===== src/rtl/axis_lrelu_frame_tx_pkg.sv =====
// Shared constants and state encoding for the LReLU transmit framer.
// Field positions describe where kh2 lives inside the per-member tuser word.
package axis_lrelu_frame_tx_pkg;
   localparam int I_KH2         = 2;
   localparam int BITS_KH2      = 2;
   localparam int CFG_BEATS_1X1 = 2;
   localparam int CFG_BEATS_3X3 = 6;

   typedef enum logic [1:0] {
      CFG_FIRST_S = 2'd0,
      CFG_REST_S  = 2'd1,
      DATA_S      = 2'd2
   } state_t;
endpackage


===== src/rtl/axis_skid_slice.sv =====
// Generic 2-entry skid buffer: 1-cycle latency, full throughput.
// wr_rdy is registered so the upstream never sees a path from rd_rdy.
module axis_skid_slice #(
   parameter int WIDTH = 8
) (
   input  logic             clk,
   input  logic             rst_n,
   input  logic             wr_vld,
   output logic             wr_rdy,
   input  logic [WIDTH-1:0] wr_dat,
   output logic             rd_vld,
   input  logic             rd_rdy,
   output logic [WIDTH-1:0] rd_dat
);
   logic [WIDTH-1:0] mem [2];
   logic             wr_ptr;
   logic             rd_ptr;
   logic [1:0]       count;
   logic [1:0]       count_nxt;
   logic             push;
   logic             pop;

   assign push   = wr_vld & wr_rdy;
   assign pop    = rd_vld & rd_rdy;
   assign rd_vld = (count != 2'd0);
   assign rd_dat = mem[rd_ptr];

   always_comb begin
      count_nxt = count;
      if (push && !pop)
         count_nxt = count + 2'd1;
      else if (!push && pop)
         count_nxt = count - 2'd1;
   end

   // Ready looks one cycle ahead so a full slice never accepts a third beat.
   always_ff @(posedge clk or negedge rst_n) begin
      if (!rst_n) begin
         count  <= 2'd0;
         wr_ptr <= 1'b0;
         rd_ptr <= 1'b0;
         wr_rdy <= 1'b0;
      end else begin
         count  <= count_nxt;
         wr_rdy <= (count_nxt != 2'd2);
         if (push)
            wr_ptr <= ~wr_ptr;
         if (pop)
            rd_ptr <= ~rd_ptr;
      end
   end

   always_ff @(posedge clk) begin
      if (push)
         mem[wr_ptr] <= wr_dat;
   end
endmodule


===== src/rtl/axis_lrelu_frame_tx.sv =====
// Frames each LReLU iteration as config beats followed by conv beats on one stream.
// Output goes through a 2-entry skid slice; input readies never depend on m_axis_tready.
module axis_lrelu_frame_tx #(
   parameter int DATA_WIDTH    = 32,
   parameter int KEEP_WIDTH    = DATA_WIDTH / 8,
   parameter int TUSER_WIDTH   = 8,
   parameter int I_KH2         = axis_lrelu_frame_tx_pkg::I_KH2,
   parameter int BITS_KH2      = axis_lrelu_frame_tx_pkg::BITS_KH2,
   parameter int CFG_BEATS_1X1 = axis_lrelu_frame_tx_pkg::CFG_BEATS_1X1,
   parameter int CFG_BEATS_3X3 = axis_lrelu_frame_tx_pkg::CFG_BEATS_3X3
) (
   input  logic                   aclk,
   input  logic                   aresetn,
   input  logic                   s_cfg_tvalid,
   output logic                   s_cfg_tready,
   input  logic [DATA_WIDTH-1:0]  s_cfg_tdata,
   input  logic [TUSER_WIDTH-1:0] s_cfg_tuser,
   input  logic                   s_cfg_tlast,
   input  logic                   s_conv_tvalid,
   output logic                   s_conv_tready,
   input  logic [DATA_WIDTH-1:0]  s_conv_tdata,
   input  logic [KEEP_WIDTH-1:0]  s_conv_tkeep,
   input  logic [TUSER_WIDTH-1:0] s_conv_tuser,
   input  logic                   s_conv_tlast,
   output logic                   m_axis_tvalid,
   input  logic                   m_axis_tready,
   output logic [DATA_WIDTH-1:0]  m_axis_tdata,
   output logic [KEEP_WIDTH-1:0]  m_axis_tkeep,
   output logic [TUSER_WIDTH-1:0] m_axis_tuser,
   output logic                   m_axis_tlast,
   output logic                   err_cfg_len,
   output logic [15:0]            iter_count
);
   import axis_lrelu_frame_tx_pkg::*;

   localparam int PW = DATA_WIDTH + KEEP_WIDTH + TUSER_WIDTH + 1;
   localparam int RW = $clog2(CFG_BEATS_3X3 + 1);

   state_t                   state;
   state_t                   state_nxt;
   logic [RW-1:0]            remaining;
   logic [RW-1:0]            remaining_nxt;
   logic [BITS_KH2-1:0]      kh2;
   logic [BITS_KH2-1:0]      kh2_nxt;
   logic [BITS_KH2-1:0]      cfg_kh2;
   logic [RW-1:0]            first_rem;
   logic                     cfg_final;
   logic                     route_data;
   logic                     skid_rdy;
   logic                     cfg_hs;
   logic                     conv_hs;
   logic [TUSER_WIDTH-1:0]   cfg_user;
   logic [PW-1:0]            wr_dat;
   logic                     wr_vld;
   logic [PW-1:0]            rd_dat;

   assign route_data    = (state == DATA_S);
   assign s_cfg_tready  = skid_rdy & ~route_data;
   assign s_conv_tready = skid_rdy & route_data;
   assign cfg_hs        = s_cfg_tvalid & s_cfg_tready;
   assign conv_hs       = s_conv_tvalid & s_conv_tready;
   assign cfg_kh2       = s_cfg_tuser[I_KH2 +: BITS_KH2];
   assign first_rem     = (cfg_kh2 == '0) ? RW'(CFG_BEATS_1X1 - 1) : RW'(CFG_BEATS_3X3 - 1);

   always_ff @(posedge aclk or negedge aresetn) begin
      if (!aresetn) begin
         state     <= CFG_FIRST_S;
         remaining <= '0;
         kh2       <= '0;
      end else begin
         state     <= state_nxt;
         remaining <= remaining_nxt;
         kh2       <= kh2_nxt;
      end
   end

   always_comb begin
      state_nxt     = state;
      remaining_nxt = remaining;
      kh2_nxt       = kh2;
      cfg_final     = 1'b0;
      case (state)
         CFG_FIRST_S: begin
            cfg_final = (first_rem == '0);
            if (cfg_hs) begin
               kh2_nxt       = cfg_kh2;
               remaining_nxt = first_rem;
               state_nxt     = cfg_final ? DATA_S : CFG_REST_S;
            end
         end
         CFG_REST_S: begin
            cfg_final = (remaining == RW'(1));
            if (cfg_hs) begin
               remaining_nxt = remaining - RW'(1);
               if (cfg_final)
                  state_nxt = DATA_S;
            end
         end
         DATA_S: begin
            if (conv_hs && s_conv_tlast)
               state_nxt = CFG_FIRST_S;
         end
         default: state_nxt = CFG_FIRST_S;
      endcase
   end

   // The first config beat carries its own kh2; later beats are forced to agree with it.
   always_comb begin
      cfg_user = s_cfg_tuser;
      if (state == CFG_REST_S)
         cfg_user[I_KH2 +: BITS_KH2] = kh2;
      wr_vld = route_data ? s_conv_tvalid : s_cfg_tvalid;
      wr_dat = route_data ? {s_conv_tdata, s_conv_tkeep, s_conv_tuser, s_conv_tlast}
                          : {s_cfg_tdata, {KEEP_WIDTH{1'b1}}, cfg_user, 1'b0};
   end

   always_ff @(posedge aclk or negedge aresetn) begin
      if (!aresetn) begin
         err_cfg_len <= 1'b0;
         iter_count  <= 16'd0;
      end else begin
         if (cfg_hs && (s_cfg_tlast != cfg_final))
            err_cfg_len <= 1'b1;
         if (conv_hs && s_conv_tlast)
            iter_count <= iter_count + 16'd1;
      end
   end

   axis_skid_slice #(.WIDTH(PW)) u_skid (
      .clk    (aclk),
      .rst_n  (aresetn),
      .wr_vld (wr_vld),
      .wr_rdy (skid_rdy),
      .wr_dat (wr_dat),
      .rd_vld (m_axis_tvalid),
      .rd_rdy (m_axis_tready),
      .rd_dat (rd_dat)
   );

   assign {m_axis_tdata, m_axis_tkeep, m_axis_tuser, m_axis_tlast} = rd_dat;
endmodule

===== config.mk =====
export PLATFORM = ihp-sg13g2
export DESIGN_NAME = axis_lrelu_frame_tx
export DESIGN_NICKNAME = d
export VERILOG_FILES = /design/src/rtl/axis_lrelu_frame_tx_pkg.sv /design/src/rtl/axis_skid_slice.sv /design/src/rtl/axis_lrelu_frame_tx.sv
export SDC_FILE = /design/constraint.sdc
export NUM_CORES = 1
export LEC_CHECK = 0
export BUFFER_PORTS_ARGS = -buffer_cell sg13g2_buf_4
export CAP_MARGIN = 25
export CORE_UTILIZATION = 40
export CTS_CLUSTER_SIZE = 7
export DETAILED_ROUTE_END_ITERATION = 12
export PLACE_DENSITY = 0.69
export SYNTH_ARGS = -nofsm -noshare
export SYNTH_HDL_FRONTEND = slang
export SYNTH_HIERARCHICAL = 1
export SYNTH_SLANG_ARGS = --single-unit

===== constraint.sdc =====
create_clock -name aclk -period 2.1 [get_ports aclk]
set_clock_uncertainty 0.2 [all_clocks]
set_input_delay 0.21 -clock aclk [delete_from_list [all_inputs] [get_ports aclk]]
set_output_delay 0.21 -clock aclk [all_outputs]
set_load 0.01 [all_outputs]

# Word-level counts from Yosys, hierarchy flattened
# Memory sizes are Yosys's and may differ from the RTL's.
# Index checks and enable logic that the tools add are counted.
# word_totals
ff_bits	29
ramBits	90
in_bits	91
out_inout_bits	65
word_cells	64
mem_count	1
# op_classes
addsub	4
n_eq_ne	9
n_mux	18
bitwise	9
n_reduce_logical	14
# memory_table
name	depth	width	read_ports	rd_clocked_by_memory_dff	wr	line_no	rtl
u_skid.mem	2	45	1	0	1	axis_skid_slice.sv:15	logic [WIDTH-1:0] mem [2];
# op_table
cell	n
$mux W45	1
$add A16 B1 Y16 const B	1
$mux W2	8
$mux W3	3
$ne A2 B2 Y1 const B	4
$and A1 B1 Y1	6
$pmux W2 S3	1
$pmux W3 S2	1
$logic_and A1 B1 Y1	4
$logic_not A2 Y1	2
$reduce_and A4 Y1	1
$reduce_bool A2 Y1	2
$eq A3 B1 Y1 const B	1
$logic_not A3 Y1	1
$mux W1	3
$not A1 Y1	3
$reduce_and A3 Y1	1
$sub A3 B1 Y3 const B	1
$add A2 B1 Y2 const B	1
$eq A2 B1 Y1 const B	1
$eq A2 B2 Y1 const B	1
$logic_not A1 Y1	2
$ne A2 B1 Y1 const B	1
$pmux W1 S2	1
other kinds (3)	3

# Logic depth before layout (Yosys ltp)
# Gate-level depths: netlist of the first run.
# logic_depth
word_depth	8
ltp_mapped	8
depth_no_buf	5

# Cells and area by module
# Netlist of the first run, hierarchy kept.
# by_module_without_submodules
mod	n_inst	cells_per_inst	area_each_um2	seq_area_each_um2
axis_skid_slice	1	267	7702.1	4653.9
axis_lrelu_frame_tx	1	163	2910.3	1175.7

# Worst setup path after synthesis of the first run
# Ideal clock, no wire load.
# synth_path
path_kind	flip-flop to flip-flop
from	register state[1]
to	memory u_skid/mem[0][3] in the netlist's numbering
setup_time_ns	0.122
t_arrival_ns	1.259
required_ns	1.778
path_slack_ns	0.519
path_stages_with_launch	9
path_buffers	3
period_less_slack_ns	1.581
cell_sequence	dfrbpq_1 -> buf_1 -> nor2b_1 -> mux2_1 -> nand2_2 -> nor2_2 -> buf_8 -> buf_16 -> mux2_1
# synth_between
elab_chain_len	5
word_cells_on_any_way	8
classes_between	eq/ne: 2; mux: 5; bitwise: 1
# synth_rtl
element	line_no	rtl
start: declaration	axis_lrelu_frame_tx.sv:39	state_t state;
start signal: assignment	axis_lrelu_frame_tx.sv:71	state <= state_nxt;
$eq A2 B2 Y1	axis_lrelu_frame_tx.sv:57	assign route_data = (state == DATA_S);
$mux W1	axis_lrelu_frame_tx.sv:112	wr_vld = route_data ? s_conv_tvalid : s_cfg_tvalid;
net wr_vld	axis_lrelu_frame_tx.sv:54	logic wr_vld;
$and A1 B1 Y1	axis_skid_slice.sv:23	assign push = wr_vld & wr_rdy;
$mux W1	axis_skid_slice.sv:54	if (push)
$mux W1 (not written as such)	axis_skid_slice.sv:55	mem[wr_ptr] <= wr_dat;
end: declaration	axis_skid_slice.sv:15	
# The timed path passes the listed nets, and every way through them passes these cells.

# Final worst setup path of the first run
# layout_path
from	register state[0]
to	memory u_skid/mem[0][28] in the netlist's numbering
# layout_between
word_cells_on_any_way	6
classes_between	eq/ne: 1; mux: 4; bitwise: 1
# layout_rtl
element	line_no	rtl
$eq A2 B2 Y1	axis_lrelu_frame_tx.sv:57	
$mux W45	axis_lrelu_frame_tx.sv:113	wr_dat = route_data ? {s_conv_tdata, s_conv_tkeep, s_conv_tuser, s_conv_tlast}
net wr_dat[28]	axis_lrelu_frame_tx.sv:53	logic [PW-1:0] wr_dat;
# The timed path passes the listed nets, and every way through them passes these cells.

==> results by group, run 1 <==
Outcome
  • Run status: complete, but fails checks
  • Failing checks: max-fanout violations

Detailed routing
  • Metal4 routed WL: 74 um
  • Average via count per standard cell: 5.18
  • Detail-routed net length per standard cell: 26.1 um
  • Antenna Nets Post-Route: 0
  • Iteration-0 DRC Markers: 132
  • DRT Metal2 WL: 12200 um
  • DRC errors left: 0
  • Total vias in the final route: 4333
  • Routed wl Metal3: 9550 um
  • Wire length reported by the detailed router: 21900 um
  • Detailed Routing Iterations Pass 1: 4

Finish
  • Filler Cells Inserted: 1192
  • Relative area change from synthesis to final layout: 54.6%
  • FF+latch area: 0.00583 mm^2
  • Fraction of layout cells with a size suffix above 1: 26.4%
  • Core utilization of the finished layout: 63.7%
  • Final-stage net count: 921
  • Footprint of the multi-input gates: 0.00432 mm^2
  • Number of diodes added for antenna fixing: 0

Power
  • Register share of total power: 41.8%
  • Peak supply drop: 0.0270 V
  • P per Cell Area: 688 mW/mm^2
  • Share of power burned in combinational logic: 30.3%
  • Clk network pwr share: 27.9%
  • Lkg Pwr: 0.755 uW
  • Psw: 2480 uW
  • Share of total power consumed by net switching: 21.9%
  • Cell Int Power: 8810 uW

Die
  • Starting density of the core: 41.2%
  • Tap cell count: 0
  • Std-Cell Core Area: 0.0258 mm^2
  • Chip Width: 198 um
  • I/O pins: 156
  • Total Die Area: 0.0392 mm^2
  • Die span in y: 198 um
  • Cell Rows: 42

Logic synthesis
  • Dominant combinational cell family by area after synthesis: multiplexers
  • Fraction of synthesized cell area in xor and xnor cells: 2.60%
  • Yosys warning count: 4
  • Post-synthesis average cell area: 24.7 um^2
  • Combined area of all synthesized cells: 0.0106 mm^2
  • Cell count after synthesis: 430
  • Fraction of synthesized area in multiplexers: 30.7%
  • Distinct cell type count after synthesis: 33
  • Share of the synthesized area in the top cell type: 54.9%
  • Cells taking the most area after synthesis: sg13g2_dfrbpq_1 55%, sg13g2_mux2_1 30%, sg13g2_xnor2_1 1.9%, sg13g2_buf_16 1.7%, sg13g2_mux2_2 1.1%
  • Area share of and/or/nand/nor cells after synthesis: 5.93%
  • Cell type with the highest aggregate area in the netlist: sg13g2_dfrbpq_1
  • Fraction of the mapped netlist area in compound gates: 1.45%
  • Proportion of synthesized chip area in sequential cells: 54.9%
  • Number of synthesized register bits: 119

Critical path
  • Family with the most delay on the worst path: buffers and inverters
  • Type of the worst setup path: register to register
  • Most prevalent standard cell on the critical path: sg13g2_buf_2
  • Crit path arrival time: 2.00 ns
  • Stage delay of the slowest cell on the critical path: 0.41 ns
  • Worst setup EP type: register
  • List of cells traversed by the critical path: nand2b_1 -> buf_2 -> buf_4 -> buf_2 -> mux2_1 -> dlygate4sd3_1 -> mux2_2
  • Slowest CP cell: sg13g2_dlygate4sd3_1
  • Top fanout value on the critical path: 8
  • Data required time at the worst endpoint: 2.15 ns
  • Register-to-Register Setup Slack: 0.15 ns
  • WP buf/inv: 4
  • Critical Path Start Type: register

Global route
  • Congestion Overflow GR: 0
  • Metal3 usage in global routing: 11.9%
  • Wire length of the first global-routing pass: 33900 um
  • Largest net degree at the start of global routing: 17
  • Global routing Metal4 resource utilization: 0%
  • Metal2 Use GR: 19.4%
  • Initial antenna violation count: 0
  • Layer carrying the most global-route usage: Metal2
  • Vias in the first global route: 4889
  • Total global routing track utilization: 7.61%

Place
  • Dpl hpwl: 15800 um
  • Placement Setup Slack: 0.361 ns
  • Final weighted congestion in routability-driven placement: 0.546
  • Number of buffers inserted by port buffering: 155

STA
  • Setup violations, final: 0
  • Final max-slew violation count: 0
  • Worst setup margin: 0.150 ns
  • Worst hold slack across all endpoints: 0.0687 ns
  • Setup TNS: 0 ns
  • RSZ-0062 raised after global routing: false
  • Post-layout minimum cycle time: 1.95 ns
  • Fmax: 0.513 GHz
  • Ratio of final minimum period to clock period: 92.9%
  • Max-fanout violation count: 1
  • Tightest Pin Transition: 0.386 ns
  • Number of hold violations in the final report: 0
  • Relative slew slack: 84.6%

Min path
  • Tightest Hold Check Type: input port to register

Flow run
  • Count of max-cap constraint violations: 0

Clocking
  • TritonCTS clock tree: built
  • Longest Clk Path Bufs: 3
  • Register clock-pin slew on the reported worst setup and hold paths: 0.02 ns
  • Maximum level of the CTS H-tree: 5
  • Worst-Skew Late Latency: 0.37 ns
  • CTS sink cnt: 119
  • Post CTS Setup Buffer Count: 0
  • Number of CTS-inserted buffers: 49
  • Root buffer selected by CTS: sg13g2_buf_8
Yosys cell counts:
library cell and instances:
sg13g2_buf_16 4, sg13g2_a22oi_1 2, sg13g2_nand2_1 11, sg13g2_inv_1 6, sg13g2_buf_1 7, sg13g2_xnor2_1 14
sg13g2_and2_1 4, sg13g2_nand3_1 5, sg13g2_nand3b_1 2, sg13g2_xor2_1 5, sg13g2_nand2_2 1, sg13g2_or2_1 2
sg13g2_or3_1 2, sg13g2_and4_1 1, sg13g2_nor2_2 1, sg13g2_o21ai_1 4, sg13g2_mux2_1 173, sg13g2_a21oi_1 9
sg13g2_a221oi_1 1, sg13g2_tiehi 1, sg13g2_nand4_1 7, sg13g2_and3_1 1, sg13g2_buf_4 2, sg13g2_nor2b_1 5
sg13g2_nor4_1 3, sg13g2_dfrbpq_1 119, sg13g2_mux2_2 6, sg13g2_nor3_1 4, sg13g2_buf_2 5, sg13g2_buf_8 5
sg13g2_nand2b_1 8, sg13g2_nor2_1 9, sg13g2_nor4_2 1
final timing paths:
path                                  from                 to  depth (start not counted)
min                        s_conv_tuser[3]   u_skid/mem[0][4]                          5
max                               state[0]  u_skid/mem[0][28]                          7
max reg2reg                       state[0]  u_skid/mem[0][28]                          7
min in group asynchronous          aresetn           state[0]                          2
min reg2reg                 iter_count[15]     iter_count[15]                          1
max in group asynchronous          aresetn     iter_count[10]                          4
flip-flops by register name (all words and copies together) (netlist names), 2 cells and up:
| name | count |
|---|---|
| u_skid/mem | 90 |
| iter_count | 16 |
| remaining | 3 |
| kh2 | 2 |
| state | 2 |
| u_skid/count | 2 |
layer usage:
metal   vias up  share of wire (%)
Metal1     2359                  -
Metal2     1951                 56
Metal3       23                 44
Metal4        0               0.34
Metal5        -                  0
kinds of logic after synthesis:
logic type             after synthesis
buffers and inverters               29
multiplexers                       179
XOR/XNOR                            19
AO/OA/AOI/OAI                       16
other                                1
flip-flops                         119
AND/OR/NAND/NOR                     67
power groups by stage:
stage / sequential (uW) / combinational [uW] / clock [uW]
after floorplan: 4600 / 2160 / 0
after global routing: 4790 / 3680 / 3310
final: 4710 / 3420 / 3150
after global placement: 4700 / 3200 / 0
after detailed placement: 4730 / 3240 / 0
after CTS: 4720 / 3460 / 3180
layout make-up:
type	instances	area share, %
clock buffers	49	9.17
clock inverters	9	0.299
inverters	6	0.199
multi-input cells	281	26.3
flip-flops and latches	119	35.5
tie cells	90	3.98
repair buffers	283	24.5
metrics by stage:
stage | area (um^2) | std cells | power, uW
CTS | 16400 | 837 | 11400
finish | 16400 | 837 | 11300
global placement | 13400 | 690 | 7900
floorplan | 11300 | 519 | 6760
detailed placement | 13400 | 690 | 7970
global route | 16400 | 837 | 11800
worst reg2reg max path, stage by stage, from the launching register on:
cell and delay (ns):
sg13g2_dfrbpq_1 0.21, sg13g2_nand2b_1 0.17, sg13g2_buf_2 0.19, sg13g2_buf_4 0.16, sg13g2_buf_2 0.16, sg13g2_mux2_1 0.19
sg13g2_dlygate4sd3_1 0.41, sg13g2_mux2_2 0.14
what timing repair did:
item,4_1_cts,5_1_grt
hold buffers,89,0
gates resized for setup,0,1
endpoints found under the hold margin,109,0
endpoints found under the setup margin,0,12
cells in the final DEF, fill, tap and decap left out, drive strengths merged, types with 5 or more instances in the layout:
cell type      n
xnor2         14
nand2b         8
nand2         12
nand4          7
buf          243
nor2          10
dfrbpq       119
xor2           5
a21oi          9
dlygate4sd3   89
inv           15
tiehi         90
nand3          5
nor2b          5
mux2         179
No activity file was read; power rests on OpenSTA's default activity.
==> run 2, diff against run 1 <==
SETUP_SLACK_MARGIN = 0.4   (was unset)
==> run 2 against run 1 <==
The flow still finishes with violations (max-fanout violations). Cell count up 0.60%. Critical path depth is 3 lower. Fmax up 22%. Total power fell by 0.31%. Largest power group unchanged.
==> results by group, run 2 (same netlist as run 1, synthesis figures left out) <==
Global route
  • Metal3 usage in global routing: 11.8%
  • Congestion Overflow GR: 0
  • Metal2 Use GR: 19.4%
  • Largest net degree at the start of global routing: 17
  • Global routing Metal4 resource utilization: 0%
  • Wire length of the first global-routing pass: 33800 um
  • Layer carrying the most global-route usage: Metal2
  • Initial antenna violation count: 0
  • Total global routing track utilization: 7.62%
  • Vias in the first global route: 4868

STA
  • Post-layout minimum cycle time: 1.60 ns
  • Final max-slew violation count: 0
  • Worst setup margin: 0.501 ns
  • Tightest Pin Transition: 0.358 ns
  • Fmax: 0.626 GHz
  • Max-fanout violation count: 1
  • Relative slew slack: 85.7%
  • Setup violations, final: 0
  • Setup TNS: 0 ns
  • RSZ-0062 raised after global routing: true
  • Number of hold violations in the final report: 0
  • Ratio of final minimum period to clock period: 76.1%

Finish
  • Commonest non-fill, non-tap cells in the layout: 173 x sg13g2_mux2_1, 163 x sg13g2_buf_4, 119 x sg13g2_dfrbpq_1
  • Register ranked first by flip-flop count: u_skid/mem
  • Final-stage net count: 926
  • Largest registers in the final layout: u_skid/mem (90), iter_count (16), remaining (3)
  • Relative area change from synthesis to final layout: 55.4%
  • Most common cell after layout, fill and taps aside: sg13g2_mux2_1
  • Max reg flops: 90
  • Number of diodes added for antenna fixing: 0
  • Fraction of layout cells with a size suffix above 1: 27.8%

Detailed routing
  • Detail-routed net length per standard cell: 26.2 um
  • Metal4 routed WL: 145 um
  • Routed wl Metal3: 9540 um
  • Detailed Routing Iterations Pass 1: 4
  • DRC errors left: 0
  • DRT Metal2 WL: 12400 um
  • Average via count per standard cell: 5.17
  • Antenna Nets Post-Route: 0
  • Wire length reported by the detailed router: 22100 um
  • Iteration-0 DRC Markers: 153
  • Total vias in the final route: 4349

Power
  • Share of total power consumed by net switching: 21.9%
  • Register share of total power: 41.9%
  • Lkg Pwr: 0.757 uW
  • P per Cell Area: 682 mW/mm^2
  • Psw: 2470 uW
  • Clk network pwr share: 28.0%
  • Peak supply drop: 0.0280 V
  • Cell Int Power: 8780 uW
  • Final total power: 11200 uW
  • Share of power burned in combinational logic: 30.2%

Critical path
  • Critical Path Start Type: register
  • Crit path arrival time: 1.19 ns
  • Data required time at the worst endpoint: 1.69 ns
  • Worst setup EP type: primary output
  • Register-to-Register Setup Slack: 0.50 ns
  • Top fanout value on the critical path: 7
  • Type of the worst setup path: register to primary output

Place
  • Dpl hpwl: 15800 um
  • Final weighted congestion in routability-driven placement: 0.546
  • Placement Setup Slack: 0.361 ns
  • Number of buffers inserted by port buffering: 155

Die
  • Chip Width: 198 um
  • Die span in y: 198 um
  • I/O pins: 156
  • Starting density of the core: 41.2%
  • Total Die Area: 0.0392 mm^2
  • Std-Cell Core Area: 0.0258 mm^2
  • Cell Rows: 42
  • Tap cell count: 0

Clocking
  • Root buffer selected by CTS: sg13g2_buf_8
  • Longest Clk Path Bufs: 3
  • Number of CTS-inserted buffers: 49
  • Worst-Skew Late Latency: 0.37 ns
  • CTS sink cnt: 119
  • Register clock-pin slew on the reported worst setup and hold paths: 0.02 ns
  • Maximum level of the CTS H-tree: 5
  • TritonCTS clock tree: built

Min path
  • Tightest Hold Check Type: input port to register

Outcome
  • Run status: complete, but fails checks
  • Failing checks: max-fanout violations

Flow run
  • Count of max-cap constraint violations: 0
## run 2: cell count changes in the layout (fill, tap and decap cells not counted), sizes merged
cell / change
buf: +5
## run 2: metrics by stage
step,instances,util (%),area [um^2],hold slack [ns]
after floorplan,519,-,11300,0.0812
after detailed placement,690,52.0,13400,0.0788
final,842,64.0,16500,0.0646
after CTS,840,63.8,16400,0.0455
after global routing,842,64.0,16500,0.0573
after global placement,690,52.0,13400,0.0748
## run 2: worst paths after layout
| kind | from | endpoint | depth (start not counted) |
|---|---|---|---|
| min reg2reg | iter_count[15] | iter_count[15] | 1 |
| min | s_conv_tuser[3] | u_skid/mem[0][4] | 5 |
| max reg2reg | state[0] | u_skid/mem[1][39] | 5 |
| min in group asynchronous | aresetn | state[0] | 2 |
| max in group asynchronous | aresetn | iter_count[15] | 4 |
| max | u_skid/rd_ptr | m_axis_tuser[2] | 4 |
## run 2: area by class of cell
cell class / instances / area, um^2
Sequential cell: 119 / 5830
Multi-Input combinational cell: 281 / 4320
Inverter: 6 / 32.7
Tie cell: 90 / 653
Clock buffer: 49 / 1500
Fill cell: 1156 / 9260
Clock inverter: 9 / 49.0
Timing Repair Buffer: 288 / 4100
## run 2: power groups by stage
| stage | clock network, uW | logic (uW) | registers (uW) |
|---|---|---|---|
| after global routing | 3310 | 3660 | 4790 |
| after detailed placement | 0 | 3240 | 4730 |
| after floorplan | 0 | 2160 | 4600 |
| final | 3150 | 3390 | 4710 |
| after CTS | 3180 | 3410 | 4720 |
| after global placement | 0 | 3200 | 4700 |
## run 2: worst max-delay path, stage by stage, from the launching register on
cell and delay, ns:
sg13g2_dfrbpq_1 0.20, sg13g2_buf_2 0.16, sg13g2_buf_2 0.17, sg13g2_mux2_1 0.20
sg13g2_buf_4 0.09
## run 2: timing repair
item,4_1_cts,5_1_grt
hold buffers,89,0
gates cloned,0,0
endpoints found under the setup margin,55,50
setup buffers,3,2
pin swaps,1,1
gates resized for setup,5,9
hold endpoints to repair,109,0
## run 2: per-layer routing
layer   vias to the layer above  share of wire [%]
Metal5                        -              0.032
Metal4                        3               0.66
Metal3                       42                 43
Metal2                     1935                 56
Metal1                     2369                  -
